==> config.mk <==
export PLATFORM = ihp-sg13g2
export DESIGN_NAME = mem_access_stage
export DESIGN_NICKNAME = d
export VERILOG_FILES = /design/src/rtl/mem_access_stage_pkg.sv /design/src/rtl/mem_access_stage_load_store_align.sv /design/src/rtl/mem_access_stage.sv
export SDC_FILE = /design/constraint.sdc
export NUM_CORES = 1
export LEC_CHECK = 0
export ABC_AREA = 1
export BUFFER_PORTS_ARGS = -buffer_cell sg13g2_buf_2
export CAP_MARGIN = 20
export CORE_MARGIN = 20
export CORE_UTILIZATION = 39
export CTS_BUF_LIST = sg13g2_buf_8 sg13g2_buf_16
export CTS_CLUSTER_DIAMETER = 40
export DETAILED_ROUTE_END_ITERATION = 16
export PLACE_DENSITY_LB_ADDON = 0.12
export SYNTH_ARGS = -nofsm -noshare
export SYNTH_HDL_FRONTEND = slang
export SYNTH_SLANG_ARGS = --single-unit
==> constraint.sdc <==
create_clock -name clk -period 3.5 [get_ports clk]
set_clock_uncertainty 0.1 [all_clocks]
set_input_delay 0.7 -clock clk [delete_from_list [all_inputs] [get_ports clk]]
set_output_delay 0.7 -clock clk [all_outputs]
set_load 0.05 [all_outputs]
==> src/rtl/mem_access_stage_pkg.sv <==
// Shared pipeline definitions for the memory-access stage: funct3 width codes,
// the mem state enum and the EX/MEM and MEM/WB flow payloads.
package mem_access_stage_pkg;

  localparam int unsigned XLEN_W     = 32;
  localparam int unsigned ADDR_BITS  = 32;
  localparam int unsigned REG_ADDR_W = 5;
  localparam int unsigned FUNCT3_W   = 3;

  localparam logic [FUNCT3_W-1:0] F3_B  = 3'b000;
  localparam logic [FUNCT3_W-1:0] F3_H  = 3'b001;
  localparam logic [FUNCT3_W-1:0] F3_W  = 3'b010;
  localparam logic [FUNCT3_W-1:0] F3_BU = 3'b100;
  localparam logic [FUNCT3_W-1:0] F3_HU = 3'b101;

  typedef enum logic [1:0] {
    ST_IDLE  = 2'd0,
    ST_REQ   = 2'd1,
    ST_RESP  = 2'd2,
    ST_DRAIN = 2'd3
  } mem_state_e;

  typedef struct packed {
    logic                  valid;
    logic                  mem_read;
    logic                  mem_write;
    logic [FUNCT3_W-1:0]   funct3;
    logic [ADDR_BITS-1:0]  addr;
    logic [XLEN_W-1:0]     store_data;
    logic                  reg_write;
    logic [REG_ADDR_W-1:0] rd;
    logic [XLEN_W-1:0]     alu_result;
  } ex_mem_t;

  typedef struct packed {
    logic                  valid;
    logic                  reg_write;
    logic [REG_ADDR_W-1:0] rd;
    logic [XLEN_W-1:0]     wb_data;
    logic                  misaligned;
  } mem_wb_t;

  // Halfwords must be 2-byte aligned, words 4-byte aligned.
  function automatic logic is_misaligned(input logic [FUNCT3_W-1:0] f3,
                                         input logic [1:0] lo);
    case (f3)
      F3_H, F3_HU: is_misaligned = lo[0];
      F3_W:        is_misaligned = (lo != 2'b00);
      default:     is_misaligned = 1'b0;
    endcase
  endfunction

endpackage

==> src/rtl/mem_access_stage_load_store_align.sv <==
// Byte-lane alignment: store strobes/lane replication and load extraction
// with sign or zero extension.
module load_store_align
  import mem_access_stage_pkg::*;
#(
  parameter int unsigned XLEN = 32
) (
  input  logic [FUNCT3_W-1:0] funct3,
  input  logic [1:0]          addr_lo,
  input  logic [XLEN-1:0]     store_data,
  input  logic [XLEN-1:0]     rdata,
  output logic [3:0]          wstrb,
  output logic [XLEN-1:0]     wdata,
  output logic [XLEN-1:0]     load_data
);

  logic [7:0]  byte_sel;
  logic [15:0] half_sel;

  assign byte_sel = rdata[{addr_lo, 3'b000} +: 8];
  assign half_sel = rdata[{addr_lo[1], 4'b0000} +: 16];

  // Store side keys on the size bits only; sign bit is meaningless for stores.
  always_comb begin
    wstrb = 4'b1111;
    wdata = store_data;
    case (funct3[1:0])
      2'b00: begin
        wstrb = 4'b0001 << addr_lo;
        wdata = {4{store_data[7:0]}};
      end
      2'b01: begin
        wstrb = 4'b0011 << {addr_lo[1], 1'b0};
        wdata = {2{store_data[15:0]}};
      end
      default: ;
    endcase
  end

  always_comb begin
    load_data = rdata;
    case (funct3)
      F3_B:    load_data = {{(XLEN-8){byte_sel[7]}}, byte_sel};
      F3_BU:   load_data = {{(XLEN-8){1'b0}}, byte_sel};
      F3_H:    load_data = {{(XLEN-16){half_sel[15]}}, half_sel};
      F3_HU:   load_data = {{(XLEN-16){1'b0}}, half_sel};
      default: load_data = rdata;
    endcase
  end

endmodule

==> src/rtl/mem_access_stage.sv <==
// Memory-access pipeline stage: issues loads/stores over a ready/valid data
// port, formats load results and stalls upstream while an access is open.
module mem_access_stage
  import mem_access_stage_pkg::*;
#(
  parameter int unsigned XLEN   = 32,
  parameter int unsigned ADDR_W = 32
) (
  input  logic              clk,
  input  logic              reset,
  input  logic              kill,
  input  logic              in_valid,
  input  logic              in_mem_read,
  input  logic              in_mem_write,
  input  logic [2:0]        in_funct3,
  input  logic [ADDR_W-1:0] in_addr,
  input  logic [XLEN-1:0]   in_store_data,
  input  logic              in_reg_write,
  input  logic [4:0]        in_rd,
  input  logic [XLEN-1:0]   in_alu_result,
  output logic              mem_stall,
  output logic              out_valid,
  output logic              out_reg_write,
  output logic [4:0]        out_rd,
  output logic [XLEN-1:0]   out_wb_data,
  output logic              out_misaligned,
  output logic              dmem_req,
  output logic              dmem_we,
  output logic [ADDR_W-1:0] dmem_addr,
  output logic [3:0]        dmem_wstrb,
  output logic [XLEN-1:0]   dmem_wdata,
  input  logic              dmem_ready,
  input  logic              dmem_rvalid,
  input  logic [XLEN-1:0]   dmem_rdata
);

  mem_state_e      state_q, state_d;
  mem_wb_t         wb;
  logic            is_mem, misaligned, mem_op, from_mem;
  logic [3:0]      strb;
  logic [XLEN-1:0] load_data;

  assign is_mem     = in_valid & (in_mem_read | in_mem_write);
  assign misaligned = is_mem & is_misaligned(in_funct3, in_addr[1:0]);
  assign mem_op     = is_mem & ~misaligned & ~kill;

  load_store_align #(.XLEN(XLEN)) u_align (
    .funct3     (in_funct3),
    .addr_lo    (in_addr[1:0]),
    .store_data (in_store_data),
    .rdata      (dmem_rdata),
    .wstrb      (strb),
    .wdata      (dmem_wdata),
    .load_data  (load_data)
  );

  // EX/MEM holds the request fields stable under stall.
  assign dmem_we    = in_mem_write;
  assign dmem_addr  = {in_addr[ADDR_W-1:2], 2'b00};
  assign dmem_wstrb = in_mem_write ? strb : 4'b0000;

  always_ff @(posedge clk or posedge reset) begin
    if (reset) state_q <= ST_IDLE;
    else       state_q <= state_d;
  end

  always_comb begin
    state_d       = state_q;
    dmem_req      = 1'b0;
    mem_stall     = 1'b0;
    from_mem      = 1'b0;
    wb.valid      = 1'b0;
    wb.misaligned = 1'b0;
    case (state_q)
      ST_IDLE, ST_REQ: begin
        dmem_req = mem_op;
        if (mem_op) begin
          if (dmem_ready && in_mem_write) begin
            state_d  = ST_IDLE;
            wb.valid = 1'b1;
          end else begin
            state_d   = dmem_ready ? ST_RESP : ST_REQ;
            mem_stall = 1'b1;
          end
        end else begin
          state_d       = ST_IDLE;
          wb.valid      = in_valid & ~kill;
          wb.misaligned = misaligned & ~kill;
        end
      end
      ST_RESP: begin
        from_mem  = 1'b1;
        mem_stall = ~dmem_rvalid;
        if (dmem_rvalid)  state_d = ST_IDLE;
        else if (kill)    state_d = ST_DRAIN;
        wb.valid = dmem_rvalid & ~kill;
      end
      ST_DRAIN: begin
        // Hold the pipeline until the orphaned response has been swallowed.
        mem_stall = 1'b1;
        if (dmem_rvalid) state_d = ST_IDLE;
      end
      default: state_d = ST_IDLE;
    endcase
    if (reset) begin
      state_d       = ST_IDLE;
      dmem_req      = 1'b0;
      mem_stall     = 1'b0;
      wb.valid      = 1'b0;
      wb.misaligned = 1'b0;
    end
    wb.reg_write = wb.valid & in_reg_write & ~wb.misaligned;
    wb.rd        = in_rd;
    wb.wb_data   = from_mem ? load_data : in_alu_result;
  end

  assign out_valid      = wb.valid;
  assign out_reg_write  = wb.reg_write;
  assign out_rd         = wb.rd;
  assign out_wb_data    = wb.wb_data;
  assign out_misaligned = wb.misaligned;

endmodule

==> results of run 1 <==
[how the worst max path moves through the flow]
stage / slack (ns) / depth (start not counted) / endpoint
6_report: 0.67 / 12 / out_wb_data[20]
5_1_grt: 0.51 / 12 / out_wb_data[24]
4_1_cts: 0.67 / 12 / out_wb_data[20]
3_5_place_dp: 0.67 / 12 / out_wb_data[20]
3_3_place_gp: 0.74 / 12 / out_wb_data[20]
2_1_floorplan: 1.07 / 9 / out_wb_data[16]
[critical path: stages]
cell and delay [ns]:
buf_2 0.09, buf_1 0.15, inv_4 0.06, nand2_2 0.07, nor2_1 0.11, nand2_1 0.11, a21oi_2 0.10, buf_1 0.16
buf_1 0.19, nor3_1 0.08, nor2b_1 0.06, buf_2 0.15
[synthesized netlist by cell type]
cell      count  share of area, %
nor3_2        1              0.50
a21oi_2       1              0.45
a21o_1        8               3.1
tielo         1              0.22
o21ai_1      35               9.8
buf_1        58                13
nor3_1       27               7.6
inv_2         1              0.22
nand2b_1     24               6.7
nor2b_1      25               7.0
mux2_1        8               4.5
inv_4         2              0.67
nor2_2        3               1.0
nand3_1      18               5.0
dfrbpq_1      2               3.0
nand2_1      68                15
nor2_1       15               3.4
nand3b_1      1              0.39
nand2_2       1              0.34
buf_8         5               3.6
and2_1        2              0.56
a22oi_1       8               2.7
inv_1        38               6.4
a21oi_1      16               4.5
[kinds of logic after synthesis]
family,Yosys count
simple gates,185
buf+inv,104
compound gates,68
mux,8
flops,2
other cells,1
[routing by layer]
metal   global-route usage, %  share of wire, %  up-vias
Metal3                   15.1                46       64
Metal4                  0.109               2.6        0
Metal1                      -                 -     1433
Metal2                   22.9                51     1167
Metal5                      0                 0        -
[power groups by stage]
| stage | logic (uW) | registers [uW] | clock network, uW |
|---|---|---|---|
| 2_1_floorplan | 214 | 31.9 | 0 |
| 3_3_place_gp | 270 | 32.0 | 0 |
| 3_5_place_dp | 272 | 32.0 | 0 |
| 4_1_cts | 273 | 31.8 | 76.6 |
| 5_1_grt | 289 | 31.8 | 78.2 |
| 6_report | 273 | 31.8 | 75.8 |
[metrics by stage]
step | cell area [um2] | total power, uW | hold WS (ns)
after floorplan | 3240 | 246 | 0.216
after global placement | 4550 | 302 | 0.239
after detailed placement | 4550 | 304 | 0.230
after CTS | 4620 | 381 | 0.240
after global routing | 4620 | 399 | 0.266
final | 4620 | 380 | 0.244
[area by class of cell]
type,instances,area (um2)
Inverter,41,236
Multi-Input combinational cell,261,2360
Timing Repair Buffer,209,1850
Clock buffer,3,70.8
Tie cell,2,14.5
Fill cell,541,3260
Sequential cell,2,98.0
==> flow_summary.toml, run 1 <==
[pwr]
switching_power_uw = 190
vdd.ir_drop.worst_uv = 1130
internal-power_uw = 190
combPwrFrac_pct = 71.7
power_density_nw_per_um2 = 82.3
switching_share_pct = 50.1
sequentialPowerShare_pct = 8.4
leakagePower_uw = 0.220
clkPwrFrac_pct = 19.9

[critical_path]
timing.rr.end = "state_q[1]$_DFFE_PP0P_"
cp-end-kind = "output pin"
crit_start = "in_funct3[1]"
reg2reg_depth = 4
worstPathMaxFanout = 8
worstPathRequired_ns = 2.70
path_class = "in -> out"
arrival_ns = 2.03
ff2ff_setup_slack_ns = 2.53
critPathLaunchType = "input port"
regToRegStartpoint = "state_q[1]$_DFFE_PP0P_"

[outcome]
outcome = "finished, final reports clean"

[final_layout]
diodes = 0
nets = 665
top_register = "state_q"
utilization_pct = 58.6
layout_common_cells = "buf_2, nand2_1, inv_1, o21ai_1, nor3_1"
finalNonFillerCells = 518
reg_top3 = "state_q: 2 flops"
largest_register_ffs = 2
layout-drive-gt1-share_pct = 37.6
final_common_cell = "buf_2"
synthToLayoutAreaGrowth_pct = 42.9

[grt]
grt_pass1_wl_um = 17900
gr-usage-all-layers_pct = 9.28
grt_overflow = 0
antenna_found_initial = 0
grt_pass1_vias = 2553
grt_max_degree = 9

[synth]
seq_area_frac_synth_pct = 3.03
synth_xor_area_share_pct = 0
synth_comb_area_leader = "simple AND/OR/NAND/NOR gates"
synth_area_um2 = 3240
synthDistinctLibCells = 24
ys_ff_latch = 2
avgSynthCellArea_um2 = 8.80
synth-compound-area-share_pct = 20.6
ys_warn_count = 1
yosys.area_share.simple_pct = 47.8
syn_inst = 368
synth.area.mux_share_pct = 4.48

[placement]
dp_cells = 515
io_buffers = 183
gp_congestion = 0.608
post-dp-hpwl_um = 11300
place_ws_ns = 0.673

[sta]
setup_viol = 0
maxSlewHeadroom_pct = 87.6
fin_tns_setup_ns = 0
maxSlewViolCount = 0
drv_fanout = 0
worst_pin_slew_ns = 0.311
fmax_mhz = 354
finalCritPeriodShare_pct = 80.7
worst_slack_ns = 0.674
grt_setup_unrepaired = "no"
hold_violations = 0
period_needed_ns = 2.83

[min_path]
holdPathEnd = "state_q[0]$_DFFE_PP0P_"
hold_path.class = "reg -> reg"
hold_path_depth = 2
worstHoldStart = "state_q[0]$_DFFE_PP0P_"

[clock_network]
insertion_delay_ns = 0.12
path_clk_slew_ns = 0.02
clockBufferDepth = 2
cts_tree = "built"
htree_levels = 1
cts_sinks = 2
cts_buffers = 3
cts_setup_buffers = 0
root_buffer = "buf_8"
ctsResizeCount = 0
ctsHoldBuffers = 0

[run]
maxCapViolCount = 0

[route]
routed_via_density = 5.14
metal2_length_um = 6430
drc_errors = 0
drt-pass1-iter-count = 4
drtAntennaViolNets = 0
wl_metal3_um = 5800
wl_per_cell_um = 24.2
metal4_length_um = 322
vias = 2664
wl_um = 12500
first_iter_violations = 182

[die]
core-area_um2 = 7890
die_area_um2 = 17200
n_tap_cell = 0
rows = 23
fp.dieW_um = 131
io-pin-count = 256
floorplan.initialDensity_pct = 41.0
die_h_um = 131
Power figures use the tool's default switching activity.
==> inputs of run 2 (changes only) <==
--- a/config.mk
+++ b/config.mk
@@ -9,7 +9,7 @@
 export BUFFER_PORTS_ARGS = -buffer_cell sg13g2_buf_2
 export CAP_MARGIN = 20
 export CORE_MARGIN = 20
-export CORE_UTILIZATION = 39
+export CORE_UTILIZATION = 37
 export CTS_BUF_LIST = sg13g2_buf_8 sg13g2_buf_16
 export CTS_CLUSTER_DIAMETER = 40
 export DETAILED_ROUTE_END_ITERATION = 16
==> constraint.sdc (replaced) <==
create_clock -name clk -period 2.7 [get_ports clk]
set_clock_uncertainty 0.1 [all_clocks]
set_input_delay 0.54 -clock clk [delete_from_list [all_inputs] [get_ports clk]]
set_output_delay 0.54 -clock clk [all_outputs]
set_load 0.05 [all_outputs]
==> run 2 against run 1 <==
Design area up 0.20%. Clock power up 29%. Routed wire length is 0.81% lower. Count of clock-buffer cells in the layout unchanged. Critical path type unchanged. Critical endpoint is now out_wb_data[18]. Largest cell class unchanged. Highest routed layer unchanged.
==> flow_summary.toml, run 2 (synthesized netlist as in run 1, its figures left out) <==
[grt]
use_metal2_pct = 21.5
grt_overflow = 0
gr-usage-all-layers_pct = 8.96
antenna_found_initial = 0
grt_pass1_wl_um = 17800
grt_use_metal3_pct = 14.9
use_metal4_pct = 0.216
grt.busiest_layer = "Metal2"
grt_max_degree = 9
grt_pass1_vias = 2643

[sta]
setup_viol = 0
drv_fanout = 0
finalCritPeriodShare_pct = 85.9
fin_tns_setup_ns = 0
worst_pin_slew_ns = 0.298
period_needed_ns = 2.32
fmax_mhz = 431
hold_violations = 0
maxSlewHeadroom_pct = 88.1
grt_setup_unrepaired = "no"
worst_slack_ns = 0.380
maxSlewViolCount = 0

[critical_path]
path_class = "in -> out"
reg2reg_depth = 4
cp-end-kind = "output pin"
timing.rr.end = "state_q[1]$_DFFE_PP0P_"
ff2ff_setup_slack_ns = 1.74
arrival_ns = 1.68
worstPathRequired_ns = 2.06
critPathLaunchType = "input port"
worstPathMaxFanout = 8
regToRegStartpoint = "state_q[1]$_DFFE_PP0P_"

[route]
vias = 2631
first_iter_violations = 106
metal4_length_um = 206
wl_um = 12400
drtAntennaViolNets = 0
metal2_length_um = 6200
drc_errors = 0
wl_metal3_um = 6040
drt-pass1-iter-count = 4
wl_per_cell_um = 24.0
routed_via_density = 5.07

[run]
maxCapViolCount = 0

[clock_network]
insertion_delay_ns = 0.11
root_buffer = "buf_8"
htree_levels = 1
ctsResizeCount = 0
clockBufferDepth = 2
cts_sinks = 2
cts_setup_buffers = 0
cts_tree = "built"
cts_buffers = 3
ctsHoldBuffers = 0
path_clk_slew_ns = 0.02

[min_path]
hold_path_depth = 2
worstHoldStart = "state_q[0]$_DFFE_PP0P_"
hold_path.class = "reg -> reg"
holdPathEnd = "state_q[0]$_DFFE_PP0P_"

[pwr]
leakagePower_uw = 0.260
power_density_nw_per_um2 = 106
vdd.ir_drop.worst_uv = 1500

[final_layout]
synthToLayoutAreaGrowth_pct = 43.2
diodes = 0
largest_register_ffs = 2
reg_top3 = "state_q: 2 flops"
nets = 666
layout_common_cells = "buf_2, nand2_1, inv_1, o21ai_1, nor3_1"
top_register = "state_q"
layout-drive-gt1-share_pct = 37.8
nFillCells = 561
final_common_cell = "buf_2"

[die]
n_tap_cell = 0
floorplan.initialDensity_pct = 38.3
core-area_um2 = 8450
io-pin-count = 256
die_area_um2 = 17800
die_h_um = 134
rows = 24
fp.dieW_um = 134

[outcome]
outcome = "finished, final reports clean"

[placement]
place_ws_ns = 0.402
post-dp-hpwl_um = 11200
gp_congestion = 0.605
io_buffers = 183
[run 2: cell types whose count changed in the layout (fill, tap and decap cells not counted)]
cell   before  now
buf_2     183  184
[run 2: cell type report]
cell class | count | area [um2] | share of cell area (%)
clock buffers | 3 | 70.8 | 1.53
repair buffers | 210 | 1860 | 40.1
tie cells | 2 | 14.5 | 0.313
multi-input cells | 261 | 2360 | 50.9
flip-flops and latches | 2 | 98.0 | 2.11
inverters | 41 | 236 | 5.09
[run 2: layer usage]
layer   up-vias  part of all wire [%]
Metal3       59                    49
Metal5        -                     0
Metal2     1138                    50
Metal4        0                   1.7
Metal1     1434                     -
[run 2: worst max-delay path by stage]
stage                     slack (ns)              end  cells after the start         start
after CTS                       0.40  out_wb_data[18]                     11    in_addr[1]
after global placement          0.43  out_wb_data[19]                     10  in_funct3[1]
after detailed placement        0.40  out_wb_data[18]                     11    in_addr[1]
final                           0.38  out_wb_data[18]                     11    in_addr[1]
after floorplan                 0.59  out_wb_data[16]                      9    in_addr[1]
after global routing            0.26  out_wb_data[27]                     11    in_addr[1]
[run 2: through the flow]
step | hold WS, ns | cells | cell area, um2 | utilization [%] | total power, uW
3_3_place_gp | 0.241 | 516 | 4560 | 54.0 | 391
5_1_grt | 0.271 | 519 | 4630 | 54.9 | 517
6_report | 0.249 | 519 | 4630 | 54.9 | 492
2_1_floorplan | 0.216 | 369 | 3240 | - | 319
3_5_place_dp | 0.241 | 516 | 4560 | 54.0 | 394
4_1_cts | 0.249 | 519 | 4630 | 54.9 | 494
[run 2: worst max-delay path, cell delays in order]
cell and delay, ns:
buf_2 0.08, buf_1 0.14, nor2_2 0.07, nand2_1 0.05, nand2_1 0.04, nor2_1 0.05, nor3_2 0.16, buf_1 0.23
nor3_1 0.08, nor2b_1 0.08, buf_2 0.16
[run 2: power by group]
part | internal [uW] | switching, uW
Combinational | 124 | 229
Sequential | 41.0 | 0.246
Clock | 81.0 | 16.6
